**src/rtl/serial_link_pkg.sv**
```systemverilog
// Shared types and defaults for the 4-bit MSB-first serial link.
package serial_link_pkg;

    typedef enum logic [1:0] {IDLE, SHIFT, PARITY} rx_state_t;

    localparam int DEFAULT_WIDTH = 4;

endpackage

```
**src/rtl/serial_to_parallel_rx_holding_reg.sv**
```systemverilog
// Single-entry valid/ready output buffer; drops a new word and pulses overrun when full.
module output_holding_reg #(
    parameter int DW = 4
) (
    input  logic          clk,
    input  logic          reset_n,
    input  logic          load_i,
    input  logic [DW-1:0] word_i,
    input  logic          ready_i,
    output logic [DW-1:0] data_o,
    output logic          valid_o,
    output logic          overrun_o
);

    logic [DW-1:0] data_q;
    logic          valid_q;
    logic          overrun_q;
    logic          take_d;

    // A new word fits if the slot is empty or is being drained on this edge.
    assign take_d = load_i && (!valid_q || ready_i);

    always_ff @(posedge clk or negedge reset_n) begin
        if (!reset_n) begin
            data_q    <= '0;
            valid_q   <= 1'b0;
            overrun_q <= 1'b0;
        end else begin
            overrun_q <= load_i && !take_d;
            if (take_d) begin
                data_q  <= word_i;
                valid_q <= 1'b1;
            end else if (valid_q && ready_i) begin
                valid_q <= 1'b0;
            end
        end
    end

    assign data_o    = data_q;
    assign valid_o   = valid_q;
    assign overrun_o = overrun_q;

endmodule

```
**src/rtl/serial_to_parallel_rx.sv**
```systemverilog
// Serial-to-parallel receiver: MSB-first framed bits into a buffered valid/ready word port.
// Optional trailing even-parity bit and parity_error output when PARITY_CHECK_EN is defined.
module serial_to_parallel_rx
    import serial_link_pkg::*;
#(
    parameter int WIDTH = DEFAULT_WIDTH
) (
    input  logic             clk,
    input  logic             reset_n,
    input  logic             serial_in,
    input  logic             serial_valid,
    input  logic             frame_start,
    output logic [WIDTH-1:0] parallel_data_out,
    output logic             data_valid,
    input  logic             data_ready,
    output logic             overrun,
`ifdef PARITY_CHECK_EN
    output logic             parity_error,
`endif
    output logic             busy
);

    localparam int CW = $clog2(WIDTH + 1);
`ifdef PARITY_CHECK_EN
    localparam int SW = WIDTH;
    localparam int DW = WIDTH + 1;
`else
    // The final data bit goes straight to the holding register, so only WIDTH-1 are kept.
    localparam int SW = WIDTH - 1;
    localparam int DW = WIDTH;
`endif

    rx_state_t     state_q;
    logic [CW-1:0] bit_cnt_q;
    logic [SW-1:0] shreg_q;
    logic [SW-1:0] shreg_d;
    logic          last_bit;
    logic          word_done;
    logic [DW-1:0] word_d;
    logic [DW-1:0] hold_data;

    assign shreg_d  = SW'({shreg_q, serial_in});
    assign last_bit = (bit_cnt_q == CW'(WIDTH - 1));

`ifdef PARITY_CHECK_EN
    assign word_done = serial_valid && !frame_start && (state_q == PARITY);
    assign word_d    = {serial_in ^ (^shreg_q), shreg_q};
`else
    assign word_done = serial_valid && !frame_start && (state_q == SHIFT) && last_bit;
    assign word_d    = {shreg_q, serial_in};
`endif

    // frame_start wins in every state, so a partial word is abandoned without trace.
    always_ff @(posedge clk or negedge reset_n) begin
        if (!reset_n) begin
            state_q   <= IDLE;
            bit_cnt_q <= '0;
            shreg_q   <= '0;
        end else if (serial_valid) begin
            if (frame_start) begin
                shreg_q   <= shreg_d;
                bit_cnt_q <= CW'(1);
                state_q   <= SHIFT;
            end else begin
                case (state_q)
                    SHIFT: begin
                        shreg_q   <= shreg_d;
                        bit_cnt_q <= bit_cnt_q + CW'(1);
                        if (last_bit) begin
`ifdef PARITY_CHECK_EN
                            state_q <= PARITY;
`else
                            state_q <= IDLE;
`endif
                        end
                    end
`ifdef PARITY_CHECK_EN
                    PARITY: state_q <= IDLE;
`endif
                    default: ;
                endcase
            end
        end
    end

    output_holding_reg #(.DW(DW)) u_hold (
        .clk      (clk),
        .reset_n  (reset_n),
        .load_i   (word_done),
        .word_i   (word_d),
        .ready_i  (data_ready),
        .data_o   (hold_data),
        .valid_o  (data_valid),
        .overrun_o(overrun)
    );

    assign parallel_data_out = hold_data[WIDTH-1:0];
`ifdef PARITY_CHECK_EN
    assign parity_error = data_valid && hold_data[WIDTH];
`endif
    assign busy = (state_q != IDLE);

endmodule
```
**config.mk**
```make
export PLATFORM = asap7
export DESIGN_NAME = serial_to_parallel_rx
export DESIGN_NICKNAME = d
export VERILOG_FILES = /design/src/rtl/serial_link_pkg.sv /design/src/rtl/serial_to_parallel_rx_holding_reg.sv /design/src/rtl/serial_to_parallel_rx.sv
export SDC_FILE = /design/constraint.sdc
export NUM_CORES = 1
export LEC_CHECK = 0
export ABC_AREA = 0
export BUFFER_PORTS_ARGS = -buffer_cell BUFx4_ASAP7_75t_R
export CORE_MARGIN = 2
export CORE_UTILIZATION = 53
export CORNER = BC
export CTS_CLUSTER_SIZE = 40
export DETAILED_ROUTE_END_ITERATION = 10
export PLACE_DENSITY = 0.78
export REMOVE_ABC_BUFFERS = 1
export SLEW_MARGIN = 10
export SYNTH_ARGS = -nofsm -noshare
export SYNTH_HDL_FRONTEND = slang
export SYNTH_SLANG_ARGS = --single-unit
```
**constraint.sdc**
```tcl
# times in ps, capacitances in fF
create_clock -name clk -period 440 [get_ports clk]
set_input_delay 66 -clock clk [delete_from_list [all_inputs] [get_ports clk]]
set_output_delay 66 -clock clk [all_outputs]
set_load 2 [all_outputs]
```
**asap7_excerpts/config.mk**
```make
# Some lines of asap7/config.mk
# The design's config.mk overrides what is set with ?=.
export DONT_USE_CELLS          = *x1p*_ASAP7* *xp*_ASAP7*
export DONT_USE_CELLS          += SDF* ICG*
export IO_PLACER_H             ?= M4
export IO_PLACER_V             ?= M5
export MIN_ROUTING_LAYER       ?= M2
export MIN_CLK_ROUTING_LAYER   ?= M4
export MAX_ROUTING_LAYER       ?= M7
```
**asap7_excerpts/tech.lef**
```lef
# Some lines of asap7/lef/asap7_tech_1x_201209.lef
LAYER M1
  TYPE ROUTING ;
  DIRECTION VERTICAL ;
  PITCH 0.036 ;
  WIDTH 0.018 ;
END M1
LAYER M2
  TYPE ROUTING ;
  DIRECTION HORIZONTAL ;
  WIDTH 0.018 ;
  PITCH 0.045 0.036 ;
END M2
LAYER M3
  TYPE ROUTING ;
  DIRECTION VERTICAL ;
  PITCH 0.036 ;
  WIDTH 0.018 ;
END M3
LAYER M4
  TYPE ROUTING ;
  DIRECTION HORIZONTAL ;
  PITCH 0.048 ;
  WIDTH 0.024 ;
END M4
LAYER M5
  TYPE ROUTING ;
  DIRECTION VERTICAL ;
  PITCH 0.048 ;
  WIDTH 0.024 ;
END M5
LAYER M6
  TYPE ROUTING ;
  DIRECTION HORIZONTAL ;
  PITCH 0.064 ;
  WIDTH 0.032 ;
END M6
LAYER M7
  TYPE ROUTING ;
  DIRECTION VERTICAL ;
  PITCH 0.064 ;
  WIDTH 0.032 ;
  TYPE ROUTING ;
  DIRECTION VERTICAL ;
END M7
# Some lines of asap7/lef/asap7sc7p5t_28_R_1x_220121a.lef
SITE asap7sc7p5t
  CLASS CORE ;
  SIZE 0.054 BY 0.270 ;
END asap7sc7p5t
```
**asap7_excerpts/setRC.tcl**
```tcl
# Some lines of asap7/setRC.tcl
# kohm/um and fF/um, for estimates until the routed wires are extracted.
set_layer_rc -layer M2 -resistance 4.62311E-02 -capacitance 1.84542E-01
set_layer_rc -layer M3 -resistance 3.63251E-02 -capacitance 1.53955E-01
set_layer_rc -layer M4 -resistance 2.03083E-02 -capacitance 1.89434E-01
set_layer_rc -layer M5 -resistance 1.93005E-02 -capacitance 1.71593E-01
set_layer_rc -layer M6 -resistance 1.18619E-02 -capacitance 1.76146E-01
set_layer_rc -layer M7 -resistance 1.25311E-02 -capacitance 1.47030E-01
set_wire_rc -signal -resistance 3.23151E-02 -capacitance 1.73323E-01
set_wire_rc -clock -resistance 5.13971E-02 -capacitance 1.44549E-01
```
**asap7_excerpts/cells.lib**
```liberty
/* Parts of the Liberty data used for synthesis and timing (excerpt, values as in the source). It
   holds, for a selection of cell families, the type with the most total area after synthesis of run
   1. Some cells of the worst setup path after layout of run 1 are included. Delay tables are given
   for some arcs of that path. Where several tables fit an arc's edges, the slowest sets its delay;
   tables that set no delay on this path are left out. Units and nominal conditions, the same in
   each file, are given once. Other cells, attributes and tables are omitted. */
/* asap7/lib/NLDM/asap7sc7p5t_INVBUF_RVT_FF_nldm_220122.lib.gz */
library (asap7sc7p5t_INVBUF_RVT_FF_nldm_211120) {
  delay_model : table_lookup;
  capacitive_load_unit (1,ff);
  leakage_power_unit : "1pW";
  time_unit : "1ps";
  voltage_unit : "1V";
  nom_temperature : 0;
  nom_voltage : 0.77;
  operating_conditions (PVT_0P77V_0C) {
    process : 1;
    temperature : 0;
    voltage : 0.77;
  }
  cell (INVx1_ASAP7_75t_R) {
    area : 0.04374;
    leakage_power () {
      value : 32.6162;
    }
    pin (Y) {
      direction : output;
      function : "!A";
      max_capacitance : 46.08;
    }
    pin (A) {
      direction : input;
      capacitance : 0.683716;
    }
  }
}
/* asap7/lib/NLDM/asap7sc7p5t_OA_RVT_FF_nldm_211120.lib.gz */
library (asap7sc7p5t_OA_RVT_FF_nldm_211120) {
  lu_table_template (delay_template_7x7_x1) {
    variable_1 : input_net_transition;
    variable_2 : total_output_net_capacitance;
  }
  cell (OA21x2_ASAP7_75t_R) {
    area : 0.10206;
    leakage_power () {
      value : 118.393;
    }
    pin (Y) {
      direction : output;
      function : "(A1 * B) + (A2 * B)";
      max_capacitance : 92.16;
      timing () {
        related_pin : "B";
        timing_sense : positive_unate;
        timing_type : combinational;
        when : "(A1 * !A2)";
        cell_rise (delay_template_7x7_x1) {
          index_1 ("5, 10, 20, 40, 80, 160, 320");
          index_2 ("1.44, 2.88, 5.76, 11.52, 23.04, 46.08, 92.16");
          values ( \
            "16.2206, 18.7715, 23.1502, 31.1067, 46.4611, 76.8978, 137.659", \
            "17.1387, 19.688, 24.067, 32.0298, 47.3849, 77.8255, 138.587", \
            "18.9316, 21.4773, 25.8598, 33.8223, 49.1643, 79.6105, 140.368", \
            "21.713, 24.3251, 28.7729, 36.8195, 52.1936, 82.6403, 143.418", \
            "25.7161, 28.3808, 32.8934, 40.9589, 56.4464, 86.9932, 147.727", \
            "31.0501, 33.8855, 38.5195, 46.6284, 62.1785, 92.6434, 153.608", \
            "37.5161, 40.666, 45.6937, 54.1401, 69.7116, 100.244, 161.192" \
          );
        }
      }
    }
    pin (A1) {
      direction : input;
      capacitance : 0.618357;
    }
    pin (A2) {
      direction : input;
      capacitance : 0.64849;
    }
    pin (B) {
      direction : input;
      capacitance : 0.636321;
    }
  }
}
/* asap7/lib/NLDM/asap7sc7p5t_SIMPLE_RVT_FF_nldm_211120.lib.gz */
library (asap7sc7p5t_SIMPLE_RVT_FF_nldm_250407) {
  lu_table_template (delay_template_7x7) {
    variable_1 : input_net_transition;
    variable_2 : total_output_net_capacitance;
  }
  cell (NAND2x1_ASAP7_75t_R) {
    area : 0.08748;
    pin (Y) {
      direction : output;
      function : "(!A) + (!B)";
      max_capacitance : 46.08;
      timing () {
        related_pin : "B";
        timing_sense : negative_unate;
        timing_type : combinational;
        cell_rise (delay_template_7x7) {
          index_1 ("5, 10, 20, 40, 80, 160, 320");
          index_2 ("0.72, 1.44, 2.88, 5.76, 11.52, 23.04, 46.08");
          values ( \
            "6.22961, 8.31209, 12.2772, 19.9626, 35.14, 65.3641, 125.764", \
            "7.80387, 9.91639, 13.8902, 21.6295, 36.8554, 67.1283, 127.512", \
            "10.0462, 12.84, 17.2648, 25.0184, 40.2995, 70.6058, 131.058", \
            "13.3297, 16.99, 22.7989, 31.8865, 47.2529, 77.6117, 138.115", \
            "18.2496, 23.0692, 30.6842, 42.7136, 61.0688, 91.7357, 152.261", \
            "25.8527, 32.0535, 42.1948, 58.0262, 82.2779, 119.461, 180.477", \
            "38.1517, 46.3585, 59.5284, 80.5217, 112.785, 161.697, 236.168" \
          );
        }
      }
    }
    pin (A) {
      direction : input;
      capacitance : 1.07898;
    }
    pin (B) {
      direction : input;
      capacitance : 1.08055;
    }
  }
}
/* asap7/lib/NLDM/asap7sc7p5t_SEQ_RVT_FF_nldm_220123.lib */
library (asap7sc7p5t_SEQ_RVT_FF_nldm_220123) {
  lu_table_template (delay_template_7x7) {
    variable_1 : input_net_transition;
    variable_2 : total_output_net_capacitance;
  }
  cell (DFFASRHQNx1_ASAP7_75t_R) {
    area : 0.37908;
    leakage_power () {
      value : 190.671;
    }
    pin (QN) {
      direction : output;
      function : "IQN";
      max_capacitance : 46.08;
      timing () {
        related_pin : "CLK";
        timing_sense : non_unate;
        timing_type : rising_edge;
        cell_fall (delay_template_7x7) {
          index_1 ("5, 10, 20, 40, 80, 160, 320");
          index_2 ("0.72, 1.44, 2.88, 5.76, 11.52, 23.04, 46.08");
          values ( \
            "36.5224, 40.4407, 46.7566, 56.3899, 71.9257, 99.6584, 153.253", \
            "38.0546, 41.9779, 48.2945, 57.9249, 73.4601, 101.169, 154.744", \
            "40.8568, 44.7739, 51.0991, 60.73, 76.2625, 103.966, 157.508", \
            "45.0069, 48.9207, 55.2367, 64.8754, 80.4174, 108.155, 161.747", \
            "50.5199, 54.4289, 60.7485, 70.3828, 85.9414, 113.695, 167.257", \
            "57.7569, 61.6462, 67.9493, 77.5765, 93.1119, 120.851, 174.49", \
            "66.8251, 70.6945, 76.9778, 86.5942, 102.135, 129.85, 183.41" \
          );
        }
      }
    }
    pin (CLK) {
      direction : input;
      capacitance : 0.503152;
    }
    pin (D) {
      direction : input;
      capacitance : 0.623429;
    }
    pin (RESETN) {
      direction : input;
      capacitance : 0.802909;
    }
    pin (SETN) {
      direction : input;
      capacitance : 1.16446;
    }
    ff (IQN,IQNN) {
      clear : "!SETN";
      clocked_on : "CLK";
      next_state : "!D";
      preset : "!RESETN";
    }
  }
}
```
Use of the excerpt's cells after synthesis of run 1
cells by type
  library cell      number  total area (µm²)
  DFFASRHQNx1       13      4.928
  OA21x2            8       0.816
  INVx1             14      0.612
  NAND2x1           7       0.612
  other types (13)  19      1.793
  all cells         61      8.763

Slew, load and delay along the final worst setup path of run 1
Loads are pin plus wire capacitance. Wire resistance can move a delay away from a plain table lookup.

start of the path
  kind = flip-flop to flip-flop
  clock arrival at the launching flip-flop = 30.3 ps

arcs
  library cell  arc        transitions   wire delay to the input (ps)  input transition (ps)  load (fF)  cell delay (ps)  output arrival (ps)
  DFFASRHQNx1   CLK -> QN  rise -> fall  0.0                           17.6                   4.36       55.1             85.4
  OR3x1         A -> Y     fall -> fall  0.5                           35.9                   1.36       27.9             113.8
  OR5x1         D -> Y     fall -> fall  0.1                           12.4                   7.69       53.7             167.7
  NAND2x1       B -> Y     fall -> rise  0.8                           48.1                   0.78       14.6             183.1
  OA21x2        B -> Y     rise -> rise  0.1                           15.9                   0.87       17.2             200.4

at the end point
  arrival time = 200.4 ps
  data required time = 457.8 ps
  setup slack = 257.4 ps

==> results of run 1 <==
## worst register-to-register path: stages (launching register included)
cell and delay (ps):
DFFASRHQNx1 55, OR3x1 28, OR5x1 54, NAND2x1 15, OA21x2 17
## routing by layer
metal	up-vias	track usage
M7	-	0
M6	0	0
M1	227	-
M2	310	0.06199
M5	0	0.01693
M4	9	0.01610
M3	25	0.05973
## logic make-up after synthesis
kind of cell | after synthesis
AOI/OAI and AO/OA | 14
buffers and inverters | 16
DFF | 13
other | 1
and+or+nand+nor | 17
## synthesized netlist by cell type
master / instances
INVx1: 14
DFFASRHQNx1: 13
OA21x2: 8
NAND2x1: 7
AO21x1: 4
NOR2x1: 3
AND3x1: 2
AND2x2: 1
AO22x1: 1
AOI21x1: 1
BUFx2: 1
BUFx6f: 1
OR2x2: 1
OR3x1: 1
OR4x2: 1
OR5x1: 1
TIEHIx1: 1
## area by class of cell
cell class / instances / area [sq um] / share of cell area
clock buffers: 4 / 0.4520 / 0.03909
inverters: 14 / 0.6124 / 0.05296
multi-input cells: 31 / 2.960 / 0.2560
flip-flops and latches: 13 / 4.928 / 0.4262
well taps: 28 / 0.8165 / 0.07062
tie cells: 13 / 0.5686 / 0.04918
repair buffers: 12 / 1.225 / 0.1059
## power by group through the flow
stage	clock (uW)	sequential [uW]	combinational (uW)
floorplan	0	82.2	49.8
global route	41.6	84.5	75.4
finish	39.3	83.3	72.0
global placement	0	84.0	71.0
detailed placement	0	84.5	72.5
CTS	39.4	83.3	72.7
## sequential cells by signal (all words and copies together), names as in the netlist
name and count:
shreg_q 3, bit_cnt_q 3, u_hold.valid_o 1, state_q 1, u_hold.data_o 4, u_hold.overrun_o 1
## worst max path at each step
stage                            start               end  slack (ps)  cells past startpoint
after CTS                 bit_cnt_q[1]  u_hold.data_o[2]         257                      4
after floorplan           bit_cnt_q[1]  u_hold.data_o[0]         270                      4
after global routing        state_q[0]              busy         253                      2
after detailed placement  serial_valid  u_hold.data_o[2]         246                      5
final                     bit_cnt_q[1]  u_hold.data_o[0]         257                      4
after global placement      data_ready  u_hold.data_o[1]         249                      5
## per-stage QoR
stage | instance area [sq um] | total power [uW] | util
floorplan | 9.069 | 132.0 | -
global placement | 11.11 | 154.9 | 0.7355
detailed placement | 11.11 | 157.0 | 0.7355
CTS | 11.56 | 195.5 | 0.7654
global route | 11.56 | 201.5 | 0.7654
finish | 11.56 | 194.6 | 0.7654
==> impl_metrics.tcl, run 1 <==
set metrics [dict create \
    slowest_delay_ps 55 \
    area_delta_synth_final_pct 31.94 \
    slew_headroom 0.8418 \
    hold_ws_ps 33.30 \
    cts_sinks 13 \
    seq_area_frac_synth 0.5624 \
    p_clk_frac 0.202 \
    status "finished, final reports clean" \
    worstSetupPathType "register to register" \
    m3_length_um 75 \
    post-route-min-period_ps 182.6 \
    rows 14 \
    synth_comb_area_leader "simple AND/OR/NAND/NOR gates" \
    maxCapViolCount 0 \
    cp_max_fo 8 \
    gp_congestion 0.5080 \
    portBuffers 12 \
    start_kind "register" \
    place_ws_ps 246.2 \
    p_leak_uw 0.005556 \
    dp.cells 111 \
    post_cts_resized 0 \
    power.share.combinational 0.370 \
    final.fill_count 83 \
    peakVddDrop_v 0.003513 \
    synthXorXnorAreaFrac 0 \
    vias 571 \
    final_cells 115 \
    layout_setup_ws_ps 257.4 \
    nNetsFinal 94 \
    m2Wirelength_um 56 \
    max_freq_mhz 5477 \
    antenna_left 0 \
    grt_pass1_wl_um 270 \
    p_sw_uw 62.25 \
    io_pins 13 \
    clk_path_buf_depth 2 \
    switching_share 0.3200 \
    hold_viol 0 \
    synth_compound_area_frac 0.1614 \
    drc 0 \
    p_per_area_mw_per_mm2 16830 \
    slew_viol_final 0 \
    syn_area_sq_um 8.763 \
    synthSimpleGateAreaFrac 0.1764 \
    dr.first_iter.drc_count 1 \
    cts_root_buf "BUFx2" \
    timing.rr.start "bit_cnt_q[1]" \
    overflow 0 \
    cts_setup_buffers 0 \
    route.m4.wl_um 15 \
    wl_per_cell_um 1.357 \
    hp-class "primary input to async pin" \
    fp.dieArea_sq_um 65.06 \
    drt-total-wl_um 156 \
    p_int_uw 132.3 \
    initial_core_util 0.5801 \
    die_w_um 8.066 \
    htree_levels 1 \
    pwr-share-seq 0.428 \
    postCtsHoldBufs 0 \
    mostFrequentLayoutCells "INVx1, DFFASRHQNx1, TIEHIx1" \
    route.top_layer_used "M5" \
    rsz0062_at_grt "false" \
    synth_fa_ha_area_frac 0 \
    diodes 0 \
    r2r_cells 4 \
    tritoncts "built" \
    end_kind "register" \
    setup_viol 0 \
    crit_slowest_cell "DFFASRHQNx1" \
    grt_pass1_vias 583 \
    ys_ff_latch 13 \
    r2r-end "u_hold.data_o[0]" \
    cp.arrival_ps 200 \
    synth.area.top_cells "DFFASRHQNx1, OA21x2, INVx1" \
    path_cells "OR3x1 -> OR5x1 -> NAND2x1 -> OA21x2" \
    synth.top_cell.area_share 0.5624 \
    yosys_warnings 1 \
    fin_setup_tns_ps 0 \
    syn_inst 61 \
    syn_area_per_cell_sq_um 0.1437 \
    tightest_slew_ps 50.63 \
    firstDrtPassIters 2 \
    grt_max_degree 14 \
    skew_ps 1.874 \
    final_common_cell "INVx1" \
    synth_top_area_cell "DFFASRHQNx1" \
    die_y_um 8.066 \
    clkLatencyLatePin_ps 30 \
    finalCritPeriodShare 0.4150 \
    cts.reportedPaths.clkPinSlew_ps 18 \
    drive_gt1_frac 0.3103 \
    core_sq_um 15.10 \
    grt_usage 0.03152 \
    yosysUniqueCellTypes 17 \
    cp_top_family "simple AND/OR/NAND/NOR gates" \
    crit_buf_inv 0 \
    crit_required_ps 458 \
    vias_per_cell 4.965 \
    hpwl_um 129.2 \
    rrSetupSlack_ps 257 \
    cts-buffers-inserted 3 \
]
Power figures use the tool's default switching activity.
==> inputs of run 2 (changes only) <==
--- a/config.mk
+++ b/config.mk
@@ -5,14 +5,14 @@
 export SDC_FILE = /design/constraint.sdc
 export NUM_CORES = 1
 export LEC_CHECK = 0
-export ABC_AREA = 0
+export ABC_AREA = 1
 export BUFFER_PORTS_ARGS = -buffer_cell BUFx4_ASAP7_75t_R
 export CORE_MARGIN = 2
-export CORE_UTILIZATION = 53
+export CORE_UTILIZATION = 49
 export CORNER = BC
 export CTS_CLUSTER_SIZE = 40
 export DETAILED_ROUTE_END_ITERATION = 10
-export PLACE_DENSITY = 0.78
+export PLACE_DENSITY = 0.75
 export REMOVE_ABC_BUFFERS = 1
 export SLEW_MARGIN = 10
 export SYNTH_ARGS = -nofsm -noshare
==> constraint.sdc (replaced) <==
# times in ps, capacitances in fF
create_clock -name clk -period 160 [get_ports clk]
set_input_delay 24 -clock clk [delete_from_list [all_inputs] [get_ports clk]]
set_output_delay 24 -clock clk [all_outputs]
set_load 2 [all_outputs]
==> run 2 against run 1 <==
  * Critical path depth shrank 2
  * Clock power grew 88%
  * Core utilization shrank 8.4 points
  * Critical endpoint is now busy
  * Largest power group is now combinational logic
  * Synthesized cell count grew 11%
  * Hold slack lost 30 ps
  * Setup slack lost 240 ps
  * First-iteration DRC count grew to 3.0 times the previous value
  * Clock skew grew 0.50 ps
==> impl_metrics.tcl, run 2 <==
set metrics [dict create \
    htree_levels 1 \
    drc 0 \
    finalPower_uw 546.5 \
    layout_setup_ws_ps 15.06 \
    slowest_delay_ps 61 \
    final.fill_count 103 \
    final_util 0.6814 \
    largest_register_ffs 4 \
    skew_ps 2.370 \
    start_kind "register" \
    grt_max_degree 14 \
    initial_core_util 0.5221 \
    cts_root_buf "BUFx2" \
    mostFrequentLayoutCells "DFFASRHQNx1, TIEHIx1, INVx1, BUFx4" \
    crit_slowest_cell "DFFASRHQNx1" \
    route.m4.wl_um 15 \
    cts_sinks 13 \
    finalCritPeriodShare 0.9059 \
    cp_max_fo 4 \
    drt-total-wl_um 156 \
    hpwl_um 129.8 \
    vias_per_cell 4.876 \
    m3_length_um 73 \
    portBuffers 12 \
    synth.top_cell.area_share 0.4934 \
    syn_inst 68 \
    m2Wirelength_um 59 \
    setup_viol 0 \
    synth_most_common_cell "DFFASRHQNx1" \
    die_w_um 8.514 \
    post-route-min-period_ps 144.9 \
    max_freq_mhz 6899 \
    status "finished, final reports clean" \
    ys_ff_latch 13 \
    vias 629 \
    end_kind "primary output" \
    crit_buf_inv 2 \
    timing.rr.start "bit_cnt_q[0]" \
    syn_area_sq_um 9.987 \
    hold_viol 0 \
    async_reset_ff_frac 1.000 \
    grt_usage 0.03034 \
    syn_area_per_cell_sq_um 0.1469 \
    post_cts_resized 0 \
    yosys_warnings 1 \
    cts-buffers-inserted 3 \
    rsz0062_at_grt "false" \
    tightest_slew_ps 48.80 \
    hold_ws_ps 3.062 \
    synth_top_area_cell "DFFASRHQNx1" \
    hp-class "primary input to async pin" \
    die_y_um 8.514 \
    tritoncts "built" \
    clk_path_buf_depth 2 \
    antenna_left 0 \
    yosysUniqueCellTypes 17 \
    nNetsFinal 104 \
    wl_per_cell_um 1.209 \
    synthFlopType "DFFASRHQNx1" \
    fp.dieArea_sq_um 72.49 \
    drive_gt1_frac 0.2990 \
    place_ws_ps 17.94 \
    crit_required_ps 136 \
    seq_area_frac_synth 0.4934 \
    synth_commonest_cells "DFFASRHQNx1, INVx1, NAND2x1, OAI21x1, NOR2x1" \
    slew_viol_final 0 \
    io_pins 13 \
    cts.reportedPaths.clkPinSlew_ps 19 \
    maxCapViolCount 0 \
    cp.arrival_ps 121 \
    synth.area.top_cells "DFFASRHQNx1, OAI21x1, NAND3x1" \
    core_sq_um 19.13 \
    dr.first_iter.drc_count 3 \
    crit_start "state_q[0]" \
    diodes 0 \
    slew_headroom 0.8475 \
    clkLatencyLatePin_ps 31 \
    fin_setup_tns_ps 0 \
    area_delta_synth_final_pct 30.51 \
    cts_setup_buffers 0 \
    cp_top_family "flip-flops" \
    firstDrtPassIters 2 \
    worstSetupPathType "register to primary output" \
    p_per_area_mw_per_mm2 41930 \
    grt_pass1_wl_um 270 \
    overflow 0 \
    grt_pass1_vias 621 \
    gp_congestion 0.5281 \
    peakVddDrop_v 0.01082 \
    p_leak_uw 0.005658 \
    path_cells "INVx4 -> BUFx4" \
    rows 16 \
]
[run 2: area by class of cell]
| type | count | area [sq um] | area share |
|---|---|---|---|
| Inverter | 16 | 0.7873 | 0.06040 |
| Sequential cell | 13 | 4.928 | 0.3781 |
| Multi-Input combinational cell | 38 | 4.228 | 0.3244 |
| Clock buffer | 4 | 0.2916 | 0.02237 |
| Timing Repair Buffer | 13 | 1.298 | 0.09955 |
| Tie cell | 13 | 0.5686 | 0.04362 |
| Tap cell | 32 | 0.9331 | 0.07159 |
[run 2: stage by stage]
step | cells | cell area (sq um)
2_1_floorplan | 80 | 10.51
3_3_place_gp | 124 | 12.67
3_5_place_dp | 124 | 12.67
4_1_cts | 129 | 13.03
5_1_grt | 129 | 13.03
6_report | 129 | 13.03
[run 2: repair_timing]
action / CTS / global route
hold buffers: 1 / 0
endpoints found under the setup margin: 0 / 0
endpoints found under the hold margin: 13 / 0
[run 2: cell families (layout without fill, tap and decap cells)]
kind of cell	after synthesis	count (layout)	share of synthesized area
compound gates	15	15	0.1606
buf+inv	16	33	0.07883
flops	13	13	0.4934
other cells	1	13	0.004380
simple gates	23	23	0.2628
[run 2: report_power, final]
group          internal, uW  switching [uW]
logic                   114             137
clock network          33.3            40.4
registers               179            43.7
[run 2: routing by layer]
layer,GRT usage,share of wire,vias up
M1,-,-,252
M2,0.05931,0.38,338
M3,0.05994,0.47,27
M4,0.01584,0.096,12
M5,0.01308,0.051,0
M6,0,0,0
M7,0,0,-
[run 2: worst paths after layout]
kind,end,slack [ps],cells past startpoint
worst min register to register,bit_cnt_q[2],43,1
min in group clk,u_hold.data_o[0],12,3
worst max register to register,u_hold.data_o[1],16,4
worst max-delay path,busy,15,2
worst min-delay path,u_hold.data_o[3],3,2
max in group asynchronous,state_q[0],144,2
